===== config.mk =====
export PLATFORM = asap7
export DESIGN_NAME = sync_updown_counter
export DESIGN_NICKNAME = d
export VERILOG_FILES = /design/src/rtl/sync_updown_counter_pkg.sv /design/src/rtl/sync_updown_counter_next_state.sv /design/src/rtl/sync_updown_counter.sv
export SDC_FILE = /design/constraint.sdc
export NUM_CORES = 1
export LEC_CHECK = 0
export ABC_AREA = 1
export ABC_CLOCK_PERIOD_IN_PS = 350
export BUFFER_PORTS_ARGS = -buffer_cell BUFx2_ASAP7_75t_R
export CORE_AREA = 2 2 6.1 6.3
export CORNER = TC
export CTS_CLUSTER_DIAMETER = 10
export DETAILED_ROUTE_END_ITERATION = 7
export DIE_AREA = 0 0 8.1 8.3
export HOLD_SLACK_MARGIN = 8.0
export PLACE_DENSITY = 0.73
export SKIP_CTS_REPAIR_TIMING = 1
export SYNTH_ARGS = -nofsm -noshare
export SYNTH_HDL_FRONTEND = slang
export SYNTH_SLANG_ARGS = --single-unit

===== constraint.sdc =====
# times in ps, capacitances in fF
create_clock -name clk -period 350 [get_ports clk]
set_input_delay 70 -clock clk [delete_from_list [all_inputs] [get_ports clk]]
set_output_delay 70 -clock clk [all_outputs]
set_load 1 [all_outputs]

===== src/rtl/sync_updown_counter_pkg.sv =====
// Shared definitions for the counter family.
//   DIR_UP / DIR_DOWN : encodings of the direction input
//   max_val()         : largest count value for a given modulus
package counter_pkg;

  localparam logic DIR_UP   = 1'b1;
  localparam logic DIR_DOWN = 1'b0;

  // Modulus is carried as longint so that MODULO = 2**32 is representable.
  function automatic longint max_val(input longint modulo);
    return modulo - 1;
  endfunction

endpackage


===== src/rtl/sync_updown_counter_next_state.sv =====
// counter_next_state: combinational next-count logic for sync_updown_counter.
// Build option: SYNC_UPDOWN_COUNTER_SATURATE_EN selects saturation instead of
// modulo wrap at the count limits.
// Ports:
//   q            in   WIDTH  current count
//   en           in   1      count enable
//   up           in   1      direction (DIR_UP / DIR_DOWN)
//   load         in   1      parallel load, highest priority
//   load_val     in   WIDTH  value to load (clamped to MODULO-1)
//   q_next       out  WIDTH  count to register on the next edge
//   hit_terminal out  1      this edge steps past a limit (terminal count)
module counter_next_state
  import counter_pkg::*;
#(
  parameter int     WIDTH  = 4,
  parameter longint MODULO = longint'(1) << WIDTH
) (
  input  logic [WIDTH-1:0] q,
  input  logic             en,
  input  logic             up,
  input  logic             load,
  input  logic [WIDTH-1:0] load_val,
  output logic [WIDTH-1:0] q_next,
  output logic             hit_terminal
);

  localparam logic [WIDTH-1:0] MAX_Q = WIDTH'(max_val(MODULO));
  localparam logic [WIDTH-1:0] ONE   = WIDTH'(1);

  logic w_at_top;
  logic w_at_bottom;

  assign w_at_top    = (q == MAX_Q);
  assign w_at_bottom = (q == '0);

  // NOTE: every output gets a default at the top of the block so no path
  // leaves it unassigned, which would otherwise infer a latch.
  always_comb begin
    q_next       = q;
    hit_terminal = 1'b0;
    if (load) begin
      // load_val > MAX_Q is the same test as load_val >= MODULO, kept WIDTH bits wide.
      q_next = (load_val > MAX_Q) ? MAX_Q : load_val;
    end else if (en) begin
      case (up)
        DIR_UP: begin
          hit_terminal = w_at_top;
`ifdef SYNC_UPDOWN_COUNTER_SATURATE_EN
          q_next = w_at_top ? MAX_Q : q + ONE;
`else
          q_next = w_at_top ? '0 : q + ONE;
`endif
        end
        DIR_DOWN: begin
          hit_terminal = w_at_bottom;
`ifdef SYNC_UPDOWN_COUNTER_SATURATE_EN
          q_next = w_at_bottom ? '0 : q - ONE;
`else
          q_next = w_at_bottom ? MAX_Q : q - ONE;
`endif
        end
        default: q_next = q;
      endcase
    end
  end

endmodule


===== src/rtl/sync_updown_counter.sv =====
// sync_updown_counter: parametrised synchronous modulo-N up/down counter with
// count enable, direction select, parallel load, combinational terminal count
// for cascading and a registered wrap pulse.
// Build option: SYNC_UPDOWN_COUNTER_SATURATE_EN makes the counter saturate at
// 0 / MODULO-1 instead of wrapping (wrap still pulses on each blocked step).
// Ports:
//   clk       in   1      rising-edge clock
//   rst       in   1      asynchronous reset, active-high
//   en        in   1      count enable
//   up        in   1      1 = increment, 0 = decrement
//   load      in   1      synchronous parallel load (priority over en)
//   load_val  in   WIDTH  value to load
//   q         out  WIDTH  registered count
//   tc        out  1      terminal count, combinational; next stage's enable
//   wrap      out  1      registered one-cycle pulse after a terminal step
module sync_updown_counter
  import counter_pkg::*;
#(
  parameter int     WIDTH  = 4,
  parameter longint MODULO = longint'(1) << WIDTH
) (
  input  logic             clk,
  input  logic             rst,
  input  logic             en,
  input  logic             up,
  input  logic             load,
  input  logic [WIDTH-1:0] load_val,
  output logic [WIDTH-1:0] q,
  output logic             tc,
  output logic             wrap
);

  if (WIDTH < 1 || WIDTH > 32) begin : g_bad_width
    $error("sync_updown_counter: WIDTH must be within 1..32");
  end

  if (max_val(MODULO) < 1 || MODULO > (longint'(1) << WIDTH)) begin : g_bad_modulo
    $error("sync_updown_counter: MODULO must be within 2..2**WIDTH");
  end

  logic [WIDTH-1:0] r_q;
  logic             r_wrap;
  logic [WIDTH-1:0] w_q_next;
  logic             w_hit_terminal;

  counter_next_state #(
    .WIDTH  (WIDTH),
    .MODULO (MODULO)
  ) u_next_state (
    .q            (r_q),
    .en           (en),
    .up           (up),
    .load         (load),
    .load_val     (load_val),
    .q_next       (w_q_next),
    .hit_terminal (w_hit_terminal)
  );

  // NOTE: registers use non-blocking assignments so every flop samples the
  // pre-edge values regardless of statement order.
  always_ff @(posedge clk or posedge rst) begin
    if (rst) begin
      r_q    <= '0;
      r_wrap <= 1'b0;
    end else begin
      r_q    <= w_q_next;
      r_wrap <= w_hit_terminal;
    end
  end

  assign q    = r_q;
  assign wrap = r_wrap;
  assign tc   = w_hit_terminal;

endmodule


Word-level counts from Yosys, hierarchy flattened
Index checks and enable logic that the tools add are counted.

storage, ports and cells
  bits in registers = 5
  latch bits = 0
  memory bits (writable) = 0
  bits in read-only memories = 0
  input port bits = 9
  output and inout port bits = 6
  word-level logic and storage cells = 16
  memories = 0

operators by class
  add/subtract/negate cells = 2
  $mul = 0
  div/mod/pow operators = 0
  $lt $le $gt $ge = 0
  eq/ne operators = 1
  shifts and indexed selects = 0
  multiplexer cells = 8
  bitwise gates (word level) = 1
  reduce and logical (&&, ||, !) cells = 2

operator list
  operator             count
  $mux 4               4
  $pmux 4 s2           1
  $add 4x1->4 const B  1
  $eq 4x4->1 const B   1
  $logic_not 4->1      1
  $sub 4x1->4 const B  1
  $mux 1               2
  $pmux 1 s2           1
  $reduce_bool 2->1    1
  $not 1->1            1

Depth between registers and ports, before layout
Gate-level depths: netlist of run 1.

  depth in word-level cells = 5
  gate-level depth with buffers = 6
  mapped depth without buffers = 6

By module
A second synthesis of run 1 with hierarchy kept.

second synthesis, totals
  cells, all modules = 49
  area, all modules = 5.919 µm²

modules (own cells, without submodules)
  module               times used  cells each  area an instance (µm²)  seq. area each (µm²)
  counter_next_state   1           37          3.543                   0.000
  sync_updown_counter  1           12          2.377                   1.895

Worst setup path after synthesis of run 1
No wires, ideal clock.

  path type = reg2out
  start = reg r_q[0], in the netlist q[0]
  end = out tc
  arrival time = 168.0 ps
  data required time = 280.0 ps
  slack = 112.0 ps
  cell stages (with the launch flop) = 6
  path buffers = 0
  path through = DFFASRHQNx1 NAND2x2 NOR2x2 NAND2x1 NAND2x1 AND3x1

on the way
  cells in the longest elaborated chain, start to end = 4
  elaborated cells between the ends (all ways) = 5
  those cells by class = eq/ne: 1; mux: 3; reduce/logical: 1

ends and longest elaborated chain
  what                                                  RTL line                                                                    source
  from (decl)                                           sync_updown_counter.sv:41                                                   logic [WIDTH-1:0] r_q;
  from (signal assigned)                                sync_updown_counter.sv:66                                                   r_q <= w_q_next;
  $eq 4x4->1 / $logic_not 4->1 (equally long branches)  sync_updown_counter_next_state.sv:33, sync_updown_counter_next_state.sv:34
  $pmux 1 s2 *                                          sync_updown_counter_next_state.sv:45                                        case (up)
  $mux 1 *                                              sync_updown_counter_next_state.sv:44                                        end else if (en) begin
  $mux 1 *                                              sync_updown_counter_next_state.sv:41                                        if (load) begin
  to (decl)                                             sync_updown_counter.sv:29                                                   output logic tc,

Mark *: on every way between the ends. The rest lies on a longest branch, timed or not.

Worst setup path in the final report of run 1
Ends and elaborated chain as after synthesis.

==> results of run 1 <==
worst max path at each step:
stage / endpoint / slack, ps / cells past startpoint
after CTS: tc / 42 / 6
after global placement: tc / 84 / 6
after global routing: tc / 33 / 6
after detailed placement: tc / 82 / 6
after floorplan: tc / 112 / 5
final: tc / 43 / 6
layout by cell type, fill, tap and decap left out:
| cell | count |
|---|---|
| AND2x2 | 1 |
| AND3x1 | 5 |
| AO21x1 | 2 |
| AO21x2 | 1 |
| AO221x2 | 1 |
| AOI21x1 | 4 |
| BUFx2 | 18 |
| DFFASRHQNx1 | 5 |
| INVx1 | 5 |
| INVx2 | 1 |
| INVx3 | 3 |
| NAND2x1 | 5 |
| NAND2x2 | 2 |
| NAND3x1 | 1 |
| NOR2x1 | 2 |
| NOR2x2 | 1 |
| OAI21x1 | 5 |
| TIEHIx1 | 5 |
| XOR2x1 | 1 |
kinds of logic (layout without fill, tap and decap cells):
logic type	Yosys count	after routing	synth area share (%)
AOI/OAI and AO/OA	13	13	24.2
xor gates and xnor gates	1	1	2.84
buffers and inverters	10	27	13.3
DFF	5	5	30.8
other	1	5	0.711
and+or+nand+nor	17	17	28.2
critical path: stages, from the launching register on:
cell	delay, ps
DFFASRHQNx1	84
NAND2x2	31
NOR2x2	15
NAND2x1	19
NAND2x1	12
AND3x1	19
BUFx2	21
report_power, final:
group	total (mW)	leakage [nW]	switching (mW)	internal (mW)
sequential	0.0183	0.841	0.00316	0.0151
combinational	0.0208	4.00	0.0118	0.00896
clock	0.0187	0.273	0.00722	0.0114
total	0.0577	5.11	0.0222	0.0355
final cells by class:
cell class	count	area, sq um	area share (%)
sequential	5	1.90	23.1
timing repair buffer	14	1.02	12.5
tap	30	0.875	10.7
clock buffer	4	0.292	3.56
multi-input combinational	31	3.40	41.5
tie	5	0.219	2.67
inverter	9	0.496	6.05
stage by stage:
| step | setup slack [ps] | cells | util [%] | hold slack (ps) |
|---|---|---|---|---|
| detailed placement | 82.4 | 94 | 48.8 | 79.2 |
| global route | 33.2 | 98 | 50.6 | 39.0 |
| floorplan | 112 | 51 | - | 59.5 |
| global placement | 83.8 | 94 | 48.8 | 78.7 |
| finish | 42.7 | 98 | 50.6 | 39.5 |
| CTS | 41.8 | 98 | 50.6 | 40.6 |
sequential cells by signal, indices dropped and copies added, names as in the netlist:
| name | flops |
|---|---|
| q | 4 |
| wrap | 1 |
routing by layer:
metal,global-route usage (%),vias to the layer above,part of all wire (%)
M1,-,185,-
M2,4.05,221,35
M3,5.06,26,46
M4,2.04,6,13
M5,1.56,0,4.6
M6,0,0,0
M7,0,-,0
==> reports/metrics.yaml, run 1 <==
maxCapViolCount: 0
synth_ff_type: "DFFASRHQNx1"
synthTopCellsByArea: "DFFASRHQNx1 31%, OAI21x1 9.5%, AOI21x1 7.6%"
relSlewSlack_pct: 79.1
fin_crit_sh_pct: 87.8
cts.reportedPaths.clkPinSlew_ps: 13
yosysSeqAreaShare_pct: 30.8
finalSetupViolCount: 0
overflow: 0
worstPathRequired_ps: 280
tritoncts: "built"
min_path_type: "in -> async"
synth_area_sq_um: 6.15
synth_top_area_share_pct: 30.8
num_vias: 438
root_buffer: "BUFx2"
clock_latency_ps: 36
synthToLayoutAreaGrowth_pct: 33.2
gp_congestion: 0.540
cts_buffer_depth: 2
first_pass_iters: 4
grt_setup_unrepaired: "false"
dr_wl_m4_um: 17
start_util_pct: 38.0
drtAntennaViolNets: 0
pin_count: 15
post_dp_cell_area_sq_um: 7.90
n_fill_cell: 92
synth_cells: 47
grtUsageTotal_pct: 2.57
wl_m2_um: 46
ys_seq_elements: 5
drtIter0Drc: 9
fin_crit_ps: 307
htree_levels: 1
grt_pass1_vias: 468
ys_warn_count: 1
startpoint: "q[0]"
cts.sinks: 5
critPathCaptureType: "output port"
core_region_area_sq_um: 16.2
fin_setup_tns_ps: 0
outcome: "finished clean"
ir_worst_vdd_mv: 2.01
grt_pass1_wl_um: 216
drt-total-wl_um: 131
p_leak_nw: 5.11
reg2regPathDepth: 5
nets: 78
fp.dieH_um: 8.30
final_area_sq_um: 8.19
worstMarginPinSlew_ps: 66.8
fp-row-count: 15
crit_type: "reg -> out"
final_max_slew_viol_count: 0
p_per_area_mw_per_mm2: 7050
timing_hold_violations_final: 0
fin_worst_skew_ps: 1.67
wl_per_cell_um: 1.34
cts_buffers: 3
synth_top_area_cell: "DFFASRHQNx1"
grt_max_degree: 7
r2r_end: "q[2]"
die_w_um: 8.10
drc: 0
postSynthAreaPerCell_sq_um: 0.131
dp_hpwl_um: 116
drive_gt1_share_pct: 41.2
arrival_ps: 237
synth.distinct_cells: 19
synthArstFlopShare_pct: 100
dieArea_sq_um: 67.2
p_total_mw: 0.0577
rrSetupSlack_ps: 138
avgViaCountPerCell: 4.47
diodes: 0
reg2reg_from: "q[0]"
ys_top_cells_by_count: "5 x AND3x1, 5 x DFFASRHQNx1, 5 x INVx1, 5 x NAND2x1, 5 x OAI21x1"
io_buffers: 14
path_max_fanout: 4
crit_path_start_kind: "flip-flop"
fmax_mhz: 3250
m3_length_um: 60
(Power assumes the default switching activity.)
==> run 2, diff against run 1 <==
MAX_ROUTING_LAYER = M5   (was not set)
==> reports/metrics.yaml, run 2 (synthesis gave the netlist of run 1 again) <==
outcome: "finished clean"
cts_buffers: 3  # unchanged
crit_buf_inv: 1  # unchanged
htree_levels: 1  # unchanged
synthToLayoutAreaGrowth_pct: 33.2  # unchanged
grt_pass1_vias: 427  # -8.8%
drtIter0Drc: 26  # +17
startpoint: "q[0]"
first_pass_iters: 2  # -2
num_vias: 426  # -2.7%
timing_hold_violations_final: 0  # unchanged
p_leak_nw: 5.11  # unchanged
post_dp_cell_area_sq_um: 7.90  # unchanged
r2r_end: "q[2]"
final_common_cell: "BUFx2"
reg2regPathDepth: 5  # unchanged
cp_common_cell: "NAND2x1"
grt_max_degree: 7  # unchanged
start_util_pct: 38.0  # unchanged
pin_count: 15  # unchanged
drt-total-wl_um: 120  # -8.4%
core_region_area_sq_um: 16.2  # unchanged
worstPathRequired_ps: 280  # about the same
finalSetupViolCount: 0  # unchanged
nets: 78  # unchanged
cp_slowest_cell: "DFFASRHQNx1"
final_max_slew_viol_count: 0  # unchanged
min_path_type: "in -> async"
arrival_ps: 234  # -3 ps
fin_worst_skew_ps: 1.02  # -0.657 ps
fp-row-count: 15  # unchanged
rrSetupSlack_ps: 139  # about the same
wl_per_cell_um: 1.22  # -8.4%
root_buffer: "BUFx2"
final_area_sq_um: 8.19  # unchanged
stdcell_count: 98  # unchanged
avgViaCountPerCell: 4.35  # -2.7%
worstPathCellList: "NAND2x2, NOR2x2, NAND2x1, NAND2x1, AND3x1, BUFx2"
cts.reportedPaths.clkPinSlew_ps: 12  # about the same
largest_reg_flops: 4  # unchanged
diodes: 0  # unchanged
clock_latency_ps: 35  # about the same
p_per_area_mw_per_mm2: 6960  # -1.2%
dieArea_sq_um: 67.2  # unchanged
crit_path_start_kind: "flip-flop"
drive_gt1_share_pct: 41.2  # unchanged
relSlewSlack_pct: 80.0  # +0.89 points
cts_buffer_depth: 2  # unchanged
reg2reg_from: "q[0]"
fin_setup_tns_ps: 0  # unchanged
fp.dieH_um: 8.30  # unchanged
cts.sinks: 5  # unchanged
gp_congestion: 0.599  # +11%
crit_path_max_incr_delay_ps: 82  # -2 ps
grt_setup_unrepaired: "false"
dp_cells: 94  # unchanged
crit_family: "simple AND/OR/NAND/NOR gates"
worstMarginPinSlew_ps: 64.0  # -2.85 ps
crit_type: "reg -> out"
fin_crit_ps: 304  # -3.11 ps
dp_hpwl_um: 106  # -8.1%
drtAntennaViolNets: 0  # unchanged
io_buffers: 14  # unchanged
ir_worst_vdd_mv: 2.66  # +32%
grt_pass1_wl_um: 188  # -13%
overflow: 0  # unchanged
drc: 0  # unchanged
maxCapViolCount: 0  # unchanged
critPathCaptureType: "output port"
cp_num_cells: 6  # unchanged
fin_crit_sh_pct: 86.9  # -0.89 points
cp-endpoint: "tc"
die_w_um: 8.10  # unchanged
holdWs_ps: 40.3  # +0.825 ps
grtUsageTotal_pct: 3.07  # +0.51 points
path_max_fanout: 4  # unchanged
fmax_mhz: 3290  # +1.0%
tritoncts: "built"
## run 2: cell counts in the layout (fill, tap and decap cells not counted)
No cell type changed its count.
## run 2: layer usage
metal  track usage, %  routed length, um
M2               3.75                 38
M3               3.53                 45
M4               3.24                 27
M5               1.49                  8
M6                  -                  0
M7                  -                  0
## run 2: worst min-delay path by stage
stage          cells past startpoint  start  endpoint  slack (ps)
3_3_place_gp                       2    rst      wrap          79
2_1_floorplan                      1    rst      q[0]          60
5_1_grt                            2    rst      wrap          39
6_report                           2    rst      wrap          40
3_5_place_dp                       2    rst      wrap          78
4_1_cts                            2    rst      wrap          40
## run 2: worst register-to-register path, stage delays in order (launching register included)
cell         delay, ps
DFFASRHQNx1         82
NAND2x2             31
NOR2x2              16
AO21x1              28
AND2x2              23
OAI21x1             13
## run 2: cell type report
class                           instances  area [sq um]
Fill cell                              99          7.99
Multi-Input combinational cell         31          3.40
Tie cell                                5         0.219
Tap cell                               30         0.875
Timing Repair Buffer                   14          1.02
Sequential cell                         5          1.90
Inverter                                9         0.496
Clock buffer                            4         0.292
## run 2: metrics by stage
stage	setup WS (ps)	utilization [%]	power [mW]
after detailed placement	83.8	48.8	0.0393
after global routing	35.7	50.6	0.0597
after global placement	85.4	48.8	0.0393
after floorplan	112	-	0.0348
after CTS	43.6	50.6	0.0576
final	45.8	50.6	0.0571
## run 2: report_power, final
part / internal (mW) / switching, mW / total [mW]
clock network: 0.0114 / 0.00678 / 0.0182
logic: 0.00896 / 0.0117 / 0.0207
registers: 0.0152 / 0.00304 / 0.0182
